$ cat config.mk
export PLATFORM = ihp-sg13g2
export DESIGN_NAME = mgt_01_nonrestoring_divider
export DESIGN_NICKNAME = d
export VERILOG_FILES = /design/src/rtl/mgt_01_nonrestoring_divider_pkg.sv /design/src/rtl/mgt_01_div_sign_fix.sv /design/src/rtl/mgt_01_nonrestoring_divider.sv
export SDC_FILE = /design/constraint.sdc
export NUM_CORES = 1
export LEC_CHECK = 0
export ABC_CLOCK_PERIOD_IN_PS = 4300
export BUFFER_PORTS_ARGS = -buffer_cell sg13g2_buf_2
export CORE_MARGIN = 20
export CORE_UTILIZATION = 62
export CTS_BUF_LIST = sg13g2_buf_4 sg13g2_buf_8 sg13g2_buf_16
export DETAILED_ROUTE_END_ITERATION = 12
export GPL_ROUTABILITY_DRIVEN = 0
export HOLD_SLACK_MARGIN = 0.05
export PLACE_DENSITY = 0.78
export SETUP_SLACK_MARGIN = 0.3
export SLEW_MARGIN = 20
export SYNTH_ARGS = -nofsm -noshare
export SYNTH_HDL_FRONTEND = slang
export SYNTH_SLANG_ARGS = --single-unit
$ cat constraint.sdc
create_clock -name clk_i -period 4.3 [get_ports clk_i]
set_input_delay 0.43 -clock clk_i [delete_from_list [all_inputs] [get_ports clk_i]]
set_output_delay 0.43 -clock clk_i [all_outputs]
set_load 0.05 [all_outputs]
$ cat src/rtl/mgt_01_nonrestoring_divider_pkg.sv
// Shared types and constants for the radix-2 non-restoring divider.
// The operand width lives here so the P/A register pair struct matches the datapath.
package mgt_01_nonrestoring_divider_pkg;

    localparam int DIV_XLEN = 32;

    typedef enum logic [1:0] {
        IDLE     = 2'd0,
        DIVIDE   = 2'd1,
        FINALIZE = 2'd2,
        VALID    = 2'd3
    } div_fsm_state_e;

    // P is the signed partial remainder, A collects the quotient as it shifts out the dividend
    typedef struct packed {
        logic [DIV_XLEN:0]   p;
        logic [DIV_XLEN-1:0] a;
    } div_reg_pair_s;

    localparam logic [DIV_XLEN-1:0] DIV_BY_ZERO_QUOTIENT = '1;

endpackage

$ cat src/rtl/mgt_01_div_sign_fix.sv
// Sign handling around the unsigned divide core: operand magnitudes at entry,
// and quotient/remainder negation when the result is finalized.
module mgt_01_div_sign_fix #(
    parameter int W = 32
) (
    input  logic         i_signed,
    input  logic [W-1:0] i_dividend,
    input  logic [W-1:0] i_divisor,
    input  logic         i_dvd_neg,
    input  logic         i_dvs_neg,
    input  logic [W-1:0] i_quot_mag,
    input  logic [W-1:0] i_rem_mag,
    output logic         o_dividend_neg,
    output logic         o_divisor_neg,
    output logic [W-1:0] o_dividend_abs,
    output logic [W-1:0] o_divisor_abs,
    output logic [W-1:0] o_quotient,
    output logic [W-1:0] o_remainder
);

    assign o_dividend_neg = i_signed & i_dividend[W-1];
    assign o_divisor_neg  = i_signed & i_divisor[W-1];

    // The magnitude of the most negative value wraps to itself, which is correct read as unsigned
    assign o_dividend_abs = o_dividend_neg ? (~i_dividend + 1'b1) : i_dividend;
    assign o_divisor_abs  = o_divisor_neg  ? (~i_divisor  + 1'b1) : i_divisor;

    assign o_quotient  = (i_dvd_neg ^ i_dvs_neg) ? (~i_quot_mag + 1'b1) : i_quot_mag;
    assign o_remainder = i_dvd_neg ? (~i_rem_mag + 1'b1) : i_rem_mag;

endmodule

$ cat src/rtl/mgt_01_nonrestoring_divider.sv
// Sequential radix-2 non-restoring divider with RISC-V divide-by-zero and overflow results.
// valid_o is a one-enabled-cycle pulse; start_i is taken only in IDLE with clk_en_i high.
module mgt_01_nonrestoring_divider
    import mgt_01_nonrestoring_divider_pkg::*;
#(
    parameter int XLEN  = DIV_XLEN,
    parameter int CNT_W = $clog2(XLEN)
) (
    input  logic            clk_i,
    input  logic            rst_n_i,
    input  logic            clk_en_i,
    input  logic            start_i,
    input  logic            signed_i,
    input  logic [XLEN-1:0] dividend_i,
    input  logic [XLEN-1:0] divisor_i,
    output logic [XLEN-1:0] quotient_o,
    output logic [XLEN-1:0] remainder_o,
    output logic            valid_o,
    output logic            busy_o,
    output logic            div_by_zero_o
);

    div_fsm_state_e  r_state;
    div_fsm_state_e  w_state_nxt;
    logic [CNT_W-1:0] r_cnt;
    div_reg_pair_s   r_pa;
    logic [XLEN:0]   r_b;
    logic            r_dvd_neg;
    logic            r_dvs_neg;
    logic [XLEN-1:0] r_quot;
    logic [XLEN-1:0] r_rem;
    logic            r_dbz;

    logic            w_div_zero;
    logic            w_overflow;
    logic            w_last_iter;
    logic            w_dvd_neg;
    logic            w_dvs_neg;
    logic [XLEN-1:0] w_dvd_abs;
    logic [XLEN-1:0] w_dvs_abs;
    logic [XLEN:0]   w_p_sh;
    logic [XLEN:0]   w_p_step;
    logic [XLEN-1:0] w_rem_mag;
    logic [XLEN-1:0] w_quot_fix;
    logic [XLEN-1:0] w_rem_fix;

    mgt_01_div_sign_fix #(.W(XLEN)) u_sign_fix (
        .i_signed       (signed_i),
        .i_dividend     (dividend_i),
        .i_divisor      (divisor_i),
        .i_dvd_neg      (r_dvd_neg),
        .i_dvs_neg      (r_dvs_neg),
        .i_quot_mag     (r_pa.a),
        .i_rem_mag      (w_rem_mag),
        .o_dividend_neg (w_dvd_neg),
        .o_divisor_neg  (w_dvs_neg),
        .o_dividend_abs (w_dvd_abs),
        .o_divisor_abs  (w_dvs_abs),
        .o_quotient     (w_quot_fix),
        .o_remainder    (w_rem_fix)
    );

    assign w_div_zero  = (divisor_i == '0);
    assign w_overflow  = signed_i && (dividend_i == {1'b1, {(XLEN-1){1'b0}}}) && (divisor_i == '1);
    assign w_last_iter = (r_cnt == CNT_W'(XLEN-1));

    // One iteration: shift {P,A} left, then subtract or add B depending on the sign of P before the shift
    assign w_p_sh   = {r_pa.p[XLEN-1:0], r_pa.a[XLEN-1]};
    assign w_p_step = r_pa.p[XLEN] ? (w_p_sh + r_b) : (w_p_sh - r_b);

    // The corrected remainder is non-negative and below B, so the low XLEN bits carry it exactly
    assign w_rem_mag = r_pa.p[XLEN] ? (r_pa.p[XLEN-1:0] + r_b[XLEN-1:0]) : r_pa.p[XLEN-1:0];

    always_ff @(posedge clk_i or negedge rst_n_i) begin
        if (!rst_n_i) begin
            r_state <= IDLE;
        end else if (clk_en_i) begin
            r_state <= w_state_nxt;
        end
    end

    always_comb begin
        w_state_nxt = r_state;
        case (r_state)
            IDLE: begin
                if (start_i) begin
                    w_state_nxt = (w_div_zero || w_overflow) ? VALID : DIVIDE;
                end
            end
            DIVIDE: begin
                if (w_last_iter) begin
                    w_state_nxt = FINALIZE;
                end
            end
            FINALIZE: w_state_nxt = VALID;
            VALID:    w_state_nxt = IDLE;
            default:  w_state_nxt = IDLE;
        endcase
    end

    always_ff @(posedge clk_i or negedge rst_n_i) begin
        if (!rst_n_i) begin
            r_cnt     <= '0;
            r_pa      <= '0;
            r_b       <= '0;
            r_dvd_neg <= 1'b0;
            r_dvs_neg <= 1'b0;
            r_quot    <= '0;
            r_rem     <= '0;
            r_dbz     <= 1'b0;
        end else if (clk_en_i) begin
            case (r_state)
                IDLE: begin
                    if (start_i) begin
                        r_cnt     <= '0;
                        r_pa.p    <= '0;
                        r_pa.a    <= w_dvd_abs;
                        r_b       <= {1'b0, w_dvs_abs};
                        r_dvd_neg <= w_dvd_neg;
                        r_dvs_neg <= w_dvs_neg;
                        r_dbz     <= 1'b0;
                        if (w_div_zero) begin
                            r_quot <= DIV_BY_ZERO_QUOTIENT;
                            r_rem  <= dividend_i;
                            r_dbz  <= 1'b1;
                        end else if (w_overflow) begin
                            r_quot <= dividend_i;
                            r_rem  <= '0;
                        end
                    end
                end
                DIVIDE: begin
                    r_pa.p <= w_p_step;
                    r_pa.a <= {r_pa.a[XLEN-2:0], ~w_p_step[XLEN]};
                    r_cnt  <= r_cnt + CNT_W'(1);
                end
                FINALIZE: begin
                    r_quot <= w_quot_fix;
                    r_rem  <= w_rem_fix;
                end
                default: ;
            endcase
        end
    end

    assign quotient_o    = r_quot;
    assign remainder_o   = r_rem;
    assign div_by_zero_o = r_dbz;
    assign valid_o       = (r_state == VALID);
    assign busy_o        = (r_state != IDLE);

endmodule

After elaboration in Yosys (flattened, before gate mapping)

Index checks and enable logic that the tools add are counted.

Add/subtract/negate cells: 8
$mul: 0
Divide/modulo/power cells: 0
$lt $le $gt $ge: 0
Eq/ne operators: 9
Shift-type cells: 0
Mux-type cells: 23
Bitwise operators: 8
Reductions and logical operators: 12

Operators by type and width:

| cell                                           | count |
|---|---|
| two-way mux 32 bit                             | 11 |
| one-hot mux 65 bit (2 select lines)            | 1 |
| adder 32 x 1 -> 32 bit (second input constant) | 4 |
| NOT 32 bit                                     | 4 |
| one-hot mux 32 bit (2 select lines)            | 2 |
| two-way mux 65 bit                             | 1 |
| == test 32 bit (second input constant)         | 2 |
| adder 33 x 32 -> 33 bit                        | 1 |
| two-way mux 33 bit                             | 1 |
| subtractor 33 x 32 -> 33 bit                   | 1 |
| adder 32 bit                                   | 1 |
| zero test 32 bit                               | 1 |
| one-hot mux 5 bit (2 select lines)             | 1 |
| AND reduction 3 bit                            | 3 |
| one-hot mux 2 bit (4 select lines)             | 1 |
| two-way mux 2 bit                              | 3 |
| nonzero test 2 bit                             | 3 |
| adder 5 x 1 -> 5 bit (second input constant)   | 1 |
| == test 5 bit (second input constant)          | 1 |
| two-way mux 5 bit                              | 1 |
| == test 2 bit (second input constant)          | 2 |
| inequality test 2 bit (second input constant)  | 2 |
| AND reduction 4 bit                            | 1 |
| inequality test 3 bit (second input constant)  | 1 |
| 8 further kinds                                | 10 |

Register bits after elaboration: 171
Latch bits: 0
Bits in writable memories: 0
ROM bits: 0
Input bits: 69
Output and inout port bits: 67
Logic and storage cells: 70
Memories kept: 0

Depth between registers and ports, before layout

Gate-level depths: netlist of the first run.

Depth after elaboration: 7
Gate-level depth with buffers: 24

Hierarchy

From an unflattened synthesis of the first run, not the netlist that was laid out.

Cells, all modules: 2117
Area total of the unflattened synthesis: 27433.7 sq um

By module, submodules not included:

| module                      | times used | cells each | area an instance (sq um) |
|---|---|---|---|
| mgt_01_nonrestoring_divider | 1          | 1700       | 23012.0 |
| mgt_01_div_sign_fix         | 1          | 417        | 4421.7 |

Least setup slack after synthesis of the first run

Ideal clock, no wire load.

Path kind: in2reg
From: input dividend_i[1]
To: register r_quot[21], in the netlist quotient_o[21]
Library setup time: 0.119 ns
Data arrival time: 3.222 ns
Data required time: 4.181 ns
Path slack: 0.958 ns
Stages on the path: 24
Path buffers: 8
Path through: buf_2 or4_1 buf_1 nor4_1 nand3_1 buf_1 nor4_2 and4_1 buf_2 and4_1 nand2_2 or4_1 buf_1 nor4_1 and2_1 nand2_2 or4_1 nor2_1 nor3_2 nand2b_1 buf_8 buf_8 buf_8 a21o_1

Cells in the longest elaborated chain, start to end: 5

Ends and longest elaborated chain:

| what                                   | line                               | source |
|---|---|---|
| start: declaration                     | mgt_01_nonrestoring_divider.sv:14  | `input logic [XLEN-1:0] dividend_i,` |
| == test 32 bit                         | mgt_01_nonrestoring_divider.sv:64  | `assign w_overflow = signed_i && (dividend_i == {1'b1, {(XLEN-1){1'b0}}}) && (divisor_i == '1);` |
| logical AND 1 bit (2 in series)        | mgt_01_nonrestoring_divider.sv:64  |  |
| inequality test 3 bit (no source line) | -                                  |  |
| AND reduction 4 bit (no source line)   | -                                  |  |
| end signal: assignment                 | mgt_01_nonrestoring_divider.sv:127 | `r_quot <= dividend_i;` |
| end signal: assignment                 | mgt_01_nonrestoring_divider.sv:138 | `r_quot <= w_quot_fix;` |
| end: declaration                       | mgt_01_nonrestoring_divider.sv:30  | `logic [XLEN-1:0] r_quot;` |

Every way passes these cells.
A chain may end at the register's enable or synchronous reset.

Worst setup path in the final report of the first run

From: register r_b[11]
To: register r_rem[30], in the netlist remainder_o[30]

Cells in the longest elaborated chain, start to end: 6

Ends and longest elaborated chain:

| what                                  | line                               | source |
|---|---|---|
| start: declaration                    | mgt_01_nonrestoring_divider.sv:27  | `logic [XLEN:0] r_b;` |
| start signal: assignment              | mgt_01_nonrestoring_divider.sv:118 | `r_b <= {1'b0, w_dvs_abs};` |
| adder 32 bit *                        | mgt_01_nonrestoring_divider.sv:72  | `assign w_rem_mag = r_pa.p[XLEN] ? (r_pa.p[XLEN-1:0] + r_b[XLEN-1:0]) : r_pa.p[XLEN-1:0];` |
| two-way mux 32 bit *                  | mgt_01_nonrestoring_divider.sv:72  |  |
| NOT 32 bit                            | mgt_01_div_sign_fix.sv:29          | `assign o_remainder = i_dvd_neg ? (~i_rem_mag + 1'b1) : i_rem_mag;` |
| adder 32 x 1 -> 32 bit                | mgt_01_div_sign_fix.sv:29          |  |
| two-way mux 32 bit *                  | mgt_01_div_sign_fix.sv:29          |  |
| one-hot mux 32 bit (2 select lines) * | mgt_01_nonrestoring_divider.sv:112 | `case (r_state)` |
| end signal: assignment                | mgt_01_nonrestoring_divider.sv:124 | `r_rem <= dividend_i;` |
| end signal: assignment                | mgt_01_nonrestoring_divider.sv:139 | `r_rem <= w_rem_fix;` |
| end: declaration                      | mgt_01_nonrestoring_divider.sv:31  | `logic [XLEN-1:0] r_rem;` |

Mark *: on every way between the ends. The rest lies on a longest branch, timed or not.

==> flow_summary.ini, run 1 <==
[global_route]
grt_pass1_vias = 16100
gr-usage-metal3_pct = 21.0
grt_pass1_wl_mm = 110
antenna_found_initial = 0
grtUsageTotal_pct = 13.8
metal4_usage_pct = 0.516
grt_util_metal2_pct = 35.3
top_usage_layer = Metal2
grt_max_degree = 17
overflow = 0

[sta]
slew_viol_final = 0
tightestPinTransition_ns = 0.438
drv_fanout = 1
hold_viol_final = 0
period_needed_ns = 3.79
min_period_over_period_pct = 88.1
fmax_mhz = 264
grt_setup_unrepaired = true
tns_ns = 0
setup_viol = 0
finalClockSkew_ns = 0.0291
max_slew_margin_pct = 82.5

[finish]
fin_nets = 2531
multi_input_area_um2 = 18000
drive_gt1_share_pct = 8.94
areaGrowthSynthToFinish_pct = 6.81
fillers = 2402
antenna_cells_inserted = 0
regArea_um2 = 8380

[logic_synthesis]
ys_seq_elements = 171
syn_inst = 2327
syn_avg_cell_area_um2 = 12.7
yosysSeqAreaShare_pct = 28.3
synthesis.nets = 2396
yosys_warnings = 1
syn_area_um2 = 29600
ys_types = 36
ys.flop_type = dfrbpq_1

[floorplanning]
io_pins = 136
dieArea_um2 = 66800
die_h_um = 258
die-width_um = 258
floorplan.rows = 57
taps = 0
initial_core_util_pct = 63.0
core_um2 = 47000

[worst_setup_path]
rr_endpoint = remainder_o[30]
r2r_setup_slack_ns = 0.51
endpoint_kind = register
cp.required_ns = 4.55
r2r_start = r_b[11]
critPathLaunchType = register
critical_path_arrival_ns = 4.04
cp_max_fo = 8
r2r.worst_path.cells = 17
path_class = register to register

[clocking]
numCtsBuffers = 49
clkTransAtPathRegs_ns = 0.03
cts-htree-levels = 5
cts_tree = done
cts-root-buf = buf_8
clk_path_buf_depth = 3
hold_buffers = 0
clk_latency_ns = 0.39
cts.sinks = 171

[outcome]
outcome = finished, violations left
violations = fanout limit

[route]
first_pass_iters = 5
wl_metal4_mm = 4.87
wl_metal2_mm = 35.8
drc = 0
vias = 17200
drt-wirelength-per-cell_um = 28.9
via_per_inst = 6.97
dr_wl_metal3_mm = 30.7
antenna_left = 0
routed_wirelength_mm = 71.4
detail_route.iter0.violations = 1384

[min_path]
min-delay-start = r_b[28]
min_path_cells = 2
hold_class = register to register
hold_path_end = r_b[28]

[placed_design]
port_buffers = 135
dp_hpwl_mm = 56.9

[pwr]
power_w = 0.0122
max-vdd-ir-drop_uv = 7630
powerDensity_nw_per_um2 = 385
leakage_nw = 1130

[run]
cap_violations = 0
-- worst max path at each step --
stage | from | end | slack, ns | cells past startpoint
6_report | r_b[11] | remainder_o[30] | 0.51 | 17
5_1_grt | r_b[1] | remainder_o[31] | 0.29 | 19
4_1_cts | r_b[1] | remainder_o[30] | 0.30 | 17
3_5_place_dp | divisor_i[1] | quotient_o[31] | 0.17 | 20
3_3_place_gp | divisor_i[1] | remainder_o[31] | 0.31 | 20
2_1_floorplan | dividend_i[1] | quotient_o[21] | 0.96 | 24
-- power by group --
| group | switching (W) | internal, W | total [W] |
|---|---|---|---|
| sequential | 0.000520 | 0.00314 | 0.00366 |
| clock | 0.000574 | 0.00111 | 0.00169 |
| combinational | 0.00428 | 0.00254 | 0.00682 |
| total | 0.00538 | 0.00679 | 0.0122 |
-- state kept, by name (all words and copies together) (netlist names) --
signal         flops
r_b               32
r_dvd_neg          1
div_by_zero_o      1
r_dvs_neg          1
r_state            2
r_pa              65
remainder_o       32
quotient_o        32
r_cnt              5
-- per-layer routing --
metal	up-vias	part of all wire, %
Metal4	12	6.8
Metal2	8046	50
Metal1	8302	-
Metal3	866	43
Metal5	-	0.052
-- stage by stage --
| step | setup WS (ns) | std cells | hold WS, ns | utilization, % | cell area, um2 |
|---|---|---|---|---|---|
| final | 0.511 | 2471 | 0.285 | 67.3 | 31600 |
| after floorplan | 0.958 | 2327 | 0.288 | - | 29600 |
| after detailed placement | 0.168 | 2401 | 0.276 | 63.8 | 30000 |
| after global routing | 0.286 | 2471 | 0.242 | 67.3 | 31600 |
| after CTS | 0.303 | 2461 | 0.269 | 67.1 | 31500 |
| after global placement | 0.310 | 2400 | 0.272 | 63.8 | 30000 |
-- synthesized netlist by cell type (33+ instances only) --
cell | n | area, um2
xnor2_1 | 191 | 2770
and2_1 | 47 | 426
xor2_1 | 67 | 973
a221oi_1 | 66 | 958
a21o_1 | 90 | 1140
a22oi_1 | 79 | 857
a21oi_1 | 104 | 943
dfrbpq_1 | 171 | 8380
o21ai_1 | 247 | 2240
nand4_1 | 51 | 555
or2_1 | 33 | 299
buf_2 | 39 | 354
inv_1 | 109 | 593
nor3_1 | 58 | 526
nand3_1 | 74 | 671
nor2_1 | 193 | 1400
nand2_1 | 262 | 1900
buf_1 | 227 | 1650
-- cell families (layout without fill, tap and decap cells) --
| group | Yosys count | in the layout | share of synthesized area [%] |
|---|---|---|---|
| and+or+nand+nor | 878 | 878 | 26.0 |
| xor gates and xnor gates | 258 | 258 | 12.7 |
| AOI/OAI and AO/OA | 589 | 589 | 20.9 |
| DFF | 171 | 171 | 28.3 |
| muxes | 18 | 18 | 1.10 |
| buffers and inverters | 413 | 557 | 11.0 |
-- worst max-delay path, cell delays in order, from the launching register on --
cell and delay [ns]:
dfrbpq_1 0.25, buf_1 0.15, inv_1 0.17, a221oi_1 0.12, nor4_1 0.34, nand3_1 0.41, a221oi_1 0.23, a21o_1 0.19
a22oi_1 0.14, o21ai_1 0.27, a21oi_1 0.28, a21o_1 0.16, nor4_1 0.22, xnor2_1 0.20, nand2b_1 0.13, a21oi_1 0.09
o21ai_1 0.20, a22oi_1 0.11
-- timing repair --
item,in CTS,in global routing
setup buffers,0,10
resized for setup,0,2
setup endpoints to repair,0,22
endpoints found under the hold margin,0,0
-- area by class of cell --
cell class,instances,share of cell area (%)
clock buffers,49,4.76
clock inverters,11,0.189
inverters,111,1.92
multi-input cells,1743,56.8
flip-flops and latches,171,26.5
repair buffers,386,9.79
-- cell usage in the layout (no fill, tap or decap), types with 3 or more instances in the layout --
cell / synthesis / final
nand3_1: 74 / 74
nor2b_1: 21 / 21
buf_8: 14 / 34
nand4_1: 51 / 51
a21o_1: 90 / 90
nor2_1: 193 / 193
xor2_1: 67 / 67
or3_1: 16 / 16
and4_1: 10 / 9
buf_2: 39 / 145
xnor2_1: 191 / 191
or2_1: 33 / 33
inv_1: 109 / 120
o21ai_1: 247 / 247
nand3b_1: 14 / 14
a21oi_1: 104 / 104
nand2_1: 262 / 262
a21oi_2: 3 / 3
mux2_1: 18 / 18
or4_1: 11 / 11
dfrbpq_1: 171 / 171
buf_16: 0 / 16
a22oi_1: 79 / 79
a221oi_1: 66 / 66
nor4_1: 31 / 31
nor4_2: 10 / 10
nor3_1: 58 / 58
buf_1: 227 / 238
and2_1: 47 / 47
and3_1: 10 / 10
nand2b_1: 30 / 29
Power figures use the tool's default switching activity.
==> run 2, diff against run 1 <==
Settings changed: CTS_BUF_LIST sg13g2_buf_4 sg13g2_buf_8 sg13g2_buf_16 to sg13g2_buf_2.
==> flow_summary.ini, run 2 (synthesized netlist as in run 1, its figures left out) <==
[placed_design]
dp_cells = 2401
pre_cts_ws_ns = 0.168
placed_cell_area_um2 = 30000
dp_hpwl_mm = 56.9
port_buffers = 135

[clocking]
numCtsBuffers = 49
hold_buffers = 0
cts-root-buf = buf_2
clk_path_buf_depth = 3
cts.sinks = 171
clk_latency_ns = 0.47
cts-htree-levels = 5
clkTransAtPathRegs_ns = 0.08
cts_tree = done

[worst_setup_path]
path_class = register to register
endpoint_kind = register
critical_path_arrival_ns = 4.09
cp_max_fo = 7
critPathLaunchType = register
cp.required_ns = 4.61

[global_route]
antenna_found_initial = 0
grtUsageTotal_pct = 13.7
grt_pass1_wl_mm = 109
overflow = 0
grt_max_degree = 17
grt_pass1_vias = 16100

[pwr]
max-vdd-ir-drop_uv = 9230
leakage_nw = 1150
powerDensity_nw_per_um2 = 364

[route]
via_per_inst = 6.92
drt-wirelength-per-cell_um = 28.5
antenna_left = 0
vias = 17100
wl_metal2_mm = 35.0
first_pass_iters = 7
dr_wl_metal3_mm = 30.5
routed_wirelength_mm = 70.5
wl_metal4_mm = 4.79
drc = 0
detail_route.iter0.violations = 1287

[outcome]
violations = fanout limit
outcome = finished, violations left

[finish]
largest-register = r_pa
most-common-layout-cells = 262 x nand2_1, 247 x o21ai_1, 240 x buf_1
largest_reg_flops = 65
final_common_cell = nand2_1
fin_nets = 2533
antenna_cells_inserted = 0
drive_gt1_share_pct = 8.86
areaGrowthSynthToFinish_pct = 3.27
stdcell_count = 2473
final_cell_area_um2 = 30600

[sta]
fmax_mhz = 264
setup_viol = 0
worst_slack_ns = 0.518
finalClockSkew_ns = 0.0378
max_slew_margin_pct = 81.9
grt_setup_unrepaired = false
slew_viol_final = 0
drv_fanout = 1
tightestPinTransition_ns = 0.454
period_needed_ns = 3.78
hold_viol_final = 0
tns_ns = 0
holdWs_ns = 0.208
min_period_over_period_pct = 87.9

[run]
cap_violations = 0

[floorplanning]
initial_core_util_pct = 63.0
io_pins = 136
die_h_um = 258
floorplan.rows = 57
core_um2 = 47000
taps = 0
die-width_um = 258
dieArea_um2 = 66800

[min_path]
hold_class = input port to register
-- run 2: changes by cell type in the layout (fill, tap and decap cells not counted), sizes merged --
cell,change
buf,+2
-- run 2: per-stage QoR --
| stage | util [%] | power (W) |
|---|---|---|
| finish | 65.1 | 0.0111 |
| CTS | 64.9 | 0.0109 |
| global placement | 63.8 | 0.0101 |
| global route | 65.1 | 0.0118 |
| detailed placement | 63.8 | 0.0103 |
| floorplan | - | 0.00878 |
-- run 2: final timing paths --
check	slack (ns)	start	depth (start not counted)	to
max in group asynchronous	2.97	rst_n_i	6	quotient_o[25]
min in group asynchronous	0.22	rst_n_i	1	r_pa[63]
setup / recovery	0.52	r_b[1]	19	remainder_o[29]
hold reg to reg	0.30	remainder_o[26]	2	remainder_o[26]
setup reg to reg	0.52	r_b[1]	19	remainder_o[29]
hold / removal	0.21	divisor_i[19]	3	r_b[19]
-- run 2: timing repair --
action	in CTS	in global routing
endpoints found under the setup margin	0	6
setup buffers	0	12
resized for setup	0	0
-- run 2: worst max-delay path, cell delays in order, from the launching register on --
cell	delay, ns
dfrbpq_1	0.30
a22oi_1	0.17
o21ai_1	0.29
buf_1	0.16
a21o_1	0.13
a221oi_1	0.09
nor4_1	0.21
xnor2_1	0.22
nand3_1	0.19
nor3_1	0.18
a21oi_2	0.13
nor4_2	0.25
a21oi_2	0.16
nor4_2	0.11
buf_2	0.14
nand4_1	0.25
o21ai_1	0.28
xor2_1	0.22
a22oi_1	0.09
o21ai_1	0.09
-- run 2: area by class of cell --
| class | count | area (um2) |
|---|---|---|
| Fill cell | 2549 | 16400 |
| Clock buffer | 49 | 445 |
| Clock inverter | 11 | 59.9 |
| Timing Repair Buffer | 388 | 3120 |
| Multi-Input combinational cell | 1743 | 18000 |
| Sequential cell | 171 | 8380 |
| Inverter | 111 | 608 |
-- run 2: per-layer routing --
layer | global-route usage [%] | vias to the layer above | part of all wire (%)
Metal2 | 34.8 | 8020 | 50
Metal5 | 0.110 | - | 0.29
Metal3 | 20.8 | 796 | 43
Metal4 | 0.497 | 12 | 6.8
Metal1 | - | 8297 | -
-- run 2: power by group --
group / internal (W) / total (W) / switching [W]
clock: 0.000234 / 0.000670 / 0.000434
sequential: 0.00311 / 0.00363 / 0.000517
combinational: 0.00255 / 0.00681 / 0.00426
total: 0.00590 / 0.0111 / 0.00521
==> run 3, diff against run 2 <==
Settings changed: BUFFER_PORTS_ARGS -buffer_cell sg13g2_buf_2 to -buffer_cell sg13g2_buf_4, CTS_CLUSTER_SIZE set to 5.
==> flow_summary.ini, run 3 (synthesized netlist as in run 1, its figures left out) <==
[outcome]
outcome = finished, violations left
violations = fanout limit

[global_route]
antenna_found_initial = 0
grt_pass1_vias = 16200
grt_max_degree = 17
grt_pass1_wl_mm = 109
overflow = 0
grtUsageTotal_pct = 13.8

[sta]
setup_viol = 0
worst_slack_ns = 0.555
fmax_mhz = 267
grt_setup_unrepaired = false
hold_viol_final = 0
finalClockSkew_ns = 0.0379
min_period_over_period_pct = 87.1
slew_viol_final = 0
period_needed_ns = 3.75
drv_fanout = 1
max_slew_margin_pct = 81.5
tightestPinTransition_ns = 0.465
tns_ns = 0

[finish]
areaGrowthSynthToFinish_pct = 5.68
drive_gt1_share_pct = 9.04
largest-register = r_pa
antenna_cells_inserted = 0
multi_input_area_um2 = 18000
final_common_cell = nand2_1
largest_reg_flops = 65
fin_nets = 2527
most-common-layout-cells = 262 x nand2_1, 247 x o21ai_1, 231 x buf_1
regArea_um2 = 8380
fillers = 2476

[pwr]
leakage_nw = 1130
pwr-share-seq_pct = 32.0
swShare_pct = 46.6
p_int_w = 0.00602
combPwrFrac_pct = 62.0
max-vdd-ir-drop_uv = 14000
p_sw_w = 0.00526
p_clk_share_pct = 5.9
powerDensity_nw_per_um2 = 361

[run]
cap_violations = 0

[floorplanning]
taps = 0
floorplan.rows = 57
die-width_um = 258
die_h_um = 258
dieArea_um2 = 66800
io_pins = 136
core_um2 = 47000
initial_core_util_pct = 63.0

[clocking]
cts-root-buf = buf_2
numCtsBuffers = 49
clk_path_buf_depth = 3
clkTransAtPathRegs_ns = 0.10
hold_buffers = 0
cts-htree-levels = 5
cts_tree = done
clk_latency_ns = 0.46
cts.sinks = 171

[worst_setup_path]
critical_path_arrival_ns = 4.04
r2r_setup_slack_ns = 0.55
endpoint_kind = register
cp.required_ns = 4.59
path_class = register to register
cp_max_fo = 7
critPathLaunchType = register

[placed_design]
dp_hpwl_mm = 56.9
port_buffers = 135
pre_cts_ws_ns = 0.423

[route]
via_per_inst = 6.89
vias = 17000
first_pass_iters = 5
wl_metal4_mm = 4.35
drt-wirelength-per-cell_um = 28.7
dr_wl_metal3_mm = 29.9
antenna_left = 0
detail_route.iter0.violations = 1513
routed_wirelength_mm = 70.8
wl_metal2_mm = 36.0
drc = 0

[min_path]
hold_class = input port to register
-- run 3: changes by cell type in the layout (fill, tap and decap cells not counted) --
cell	change
buf_4	+136
buf_2	-133
buf_1	-9
nor4_1	-1
nor4_2	+1
-- run 3: worst paths after layout --
path / start / end / cells past startpoint
worst max register to register: r_b[1] / r_pa[0] / 18
max in group asynchronous: rst_n_i / r_b[1] / 5
worst min register to register: div_by_zero_o / div_by_zero_o / 2
worst min-delay path: divisor_i[25] / r_b[25] / 3
min in group asynchronous: rst_n_i / r_pa[63] / 1
worst max-delay path: r_b[1] / r_pa[0] / 18
-- run 3: power groups by stage --
stage | logic (W) | clock network (W) | registers [W]
finish | 0.00700 | 0.000671 | 0.00361
global route | 0.00760 | 0.000734 | 0.00367
CTS | 0.00682 | 0.000664 | 0.00360
detailed placement | 0.00678 | 0 | 0.00365
global placement | 0.00662 | 0 | 0.00364
floorplan | 0.00513 | 0 | 0.00365
-- run 3: final cells by class --
type | instances | share of cell area, %
flip-flops and latches | 171 | 26.8
clock buffers | 49 | 1.42
multi-input cells | 1743 | 57.5
clock inverters | 11 | 0.191
repair buffers | 382 | 12.2
inverters | 111 | 1.94
-- run 3: worst max-delay path, stage by stage, from the launching register on --
cell	delay, ns
dfrbpq_1	0.26
buf_1	0.17
nor4_1	0.17
buf_1	0.17
and4_1	0.21
nand4_1	0.31
nor4_2	0.38
or2_1	0.21
nand2b_1	0.10
nand4_1	0.21
or4_1	0.22
a21oi_1	0.15
o21ai_1	0.13
a221oi_1	0.20
or2_1	0.19
nand3_1	0.10
nand3_1	0.07
mux2_1	0.17
nor3_1	0.17
-- run 3: metal layers --
layer	share of wire, %	GRT usage (%)	up-vias
Metal4	6.1	0.418	23
Metal1	-	-	8288
Metal5	0.78	0.355	-
Metal2	51	35.5	7947
Metal3	42	20.4	745
-- run 3: through the flow --
stage          utilization (%)  instances  cell area (um2)  hold slack [ns]  total power, W
4_1_cts                   66.3       2453            31100            0.156          0.0111
2_1_floorplan                -       2327            29600            0.288         0.00878
6_report                  66.6       2467            31300            0.178          0.0113
3_5_place_dp              65.2       2393            30600            0.284          0.0104
5_1_grt                   66.6       2467            31300            0.105          0.0120
3_3_place_gp              65.2       2393            30600            0.278          0.0103
-- run 3: what timing repair did --
| item | 4_1_cts | 5_1_grt |
|---|---|---|
| setup buffers | 0 | 14 |
| gates resized for setup | 0 | 2 |
| setup endpoints to repair | 0 | 6 |
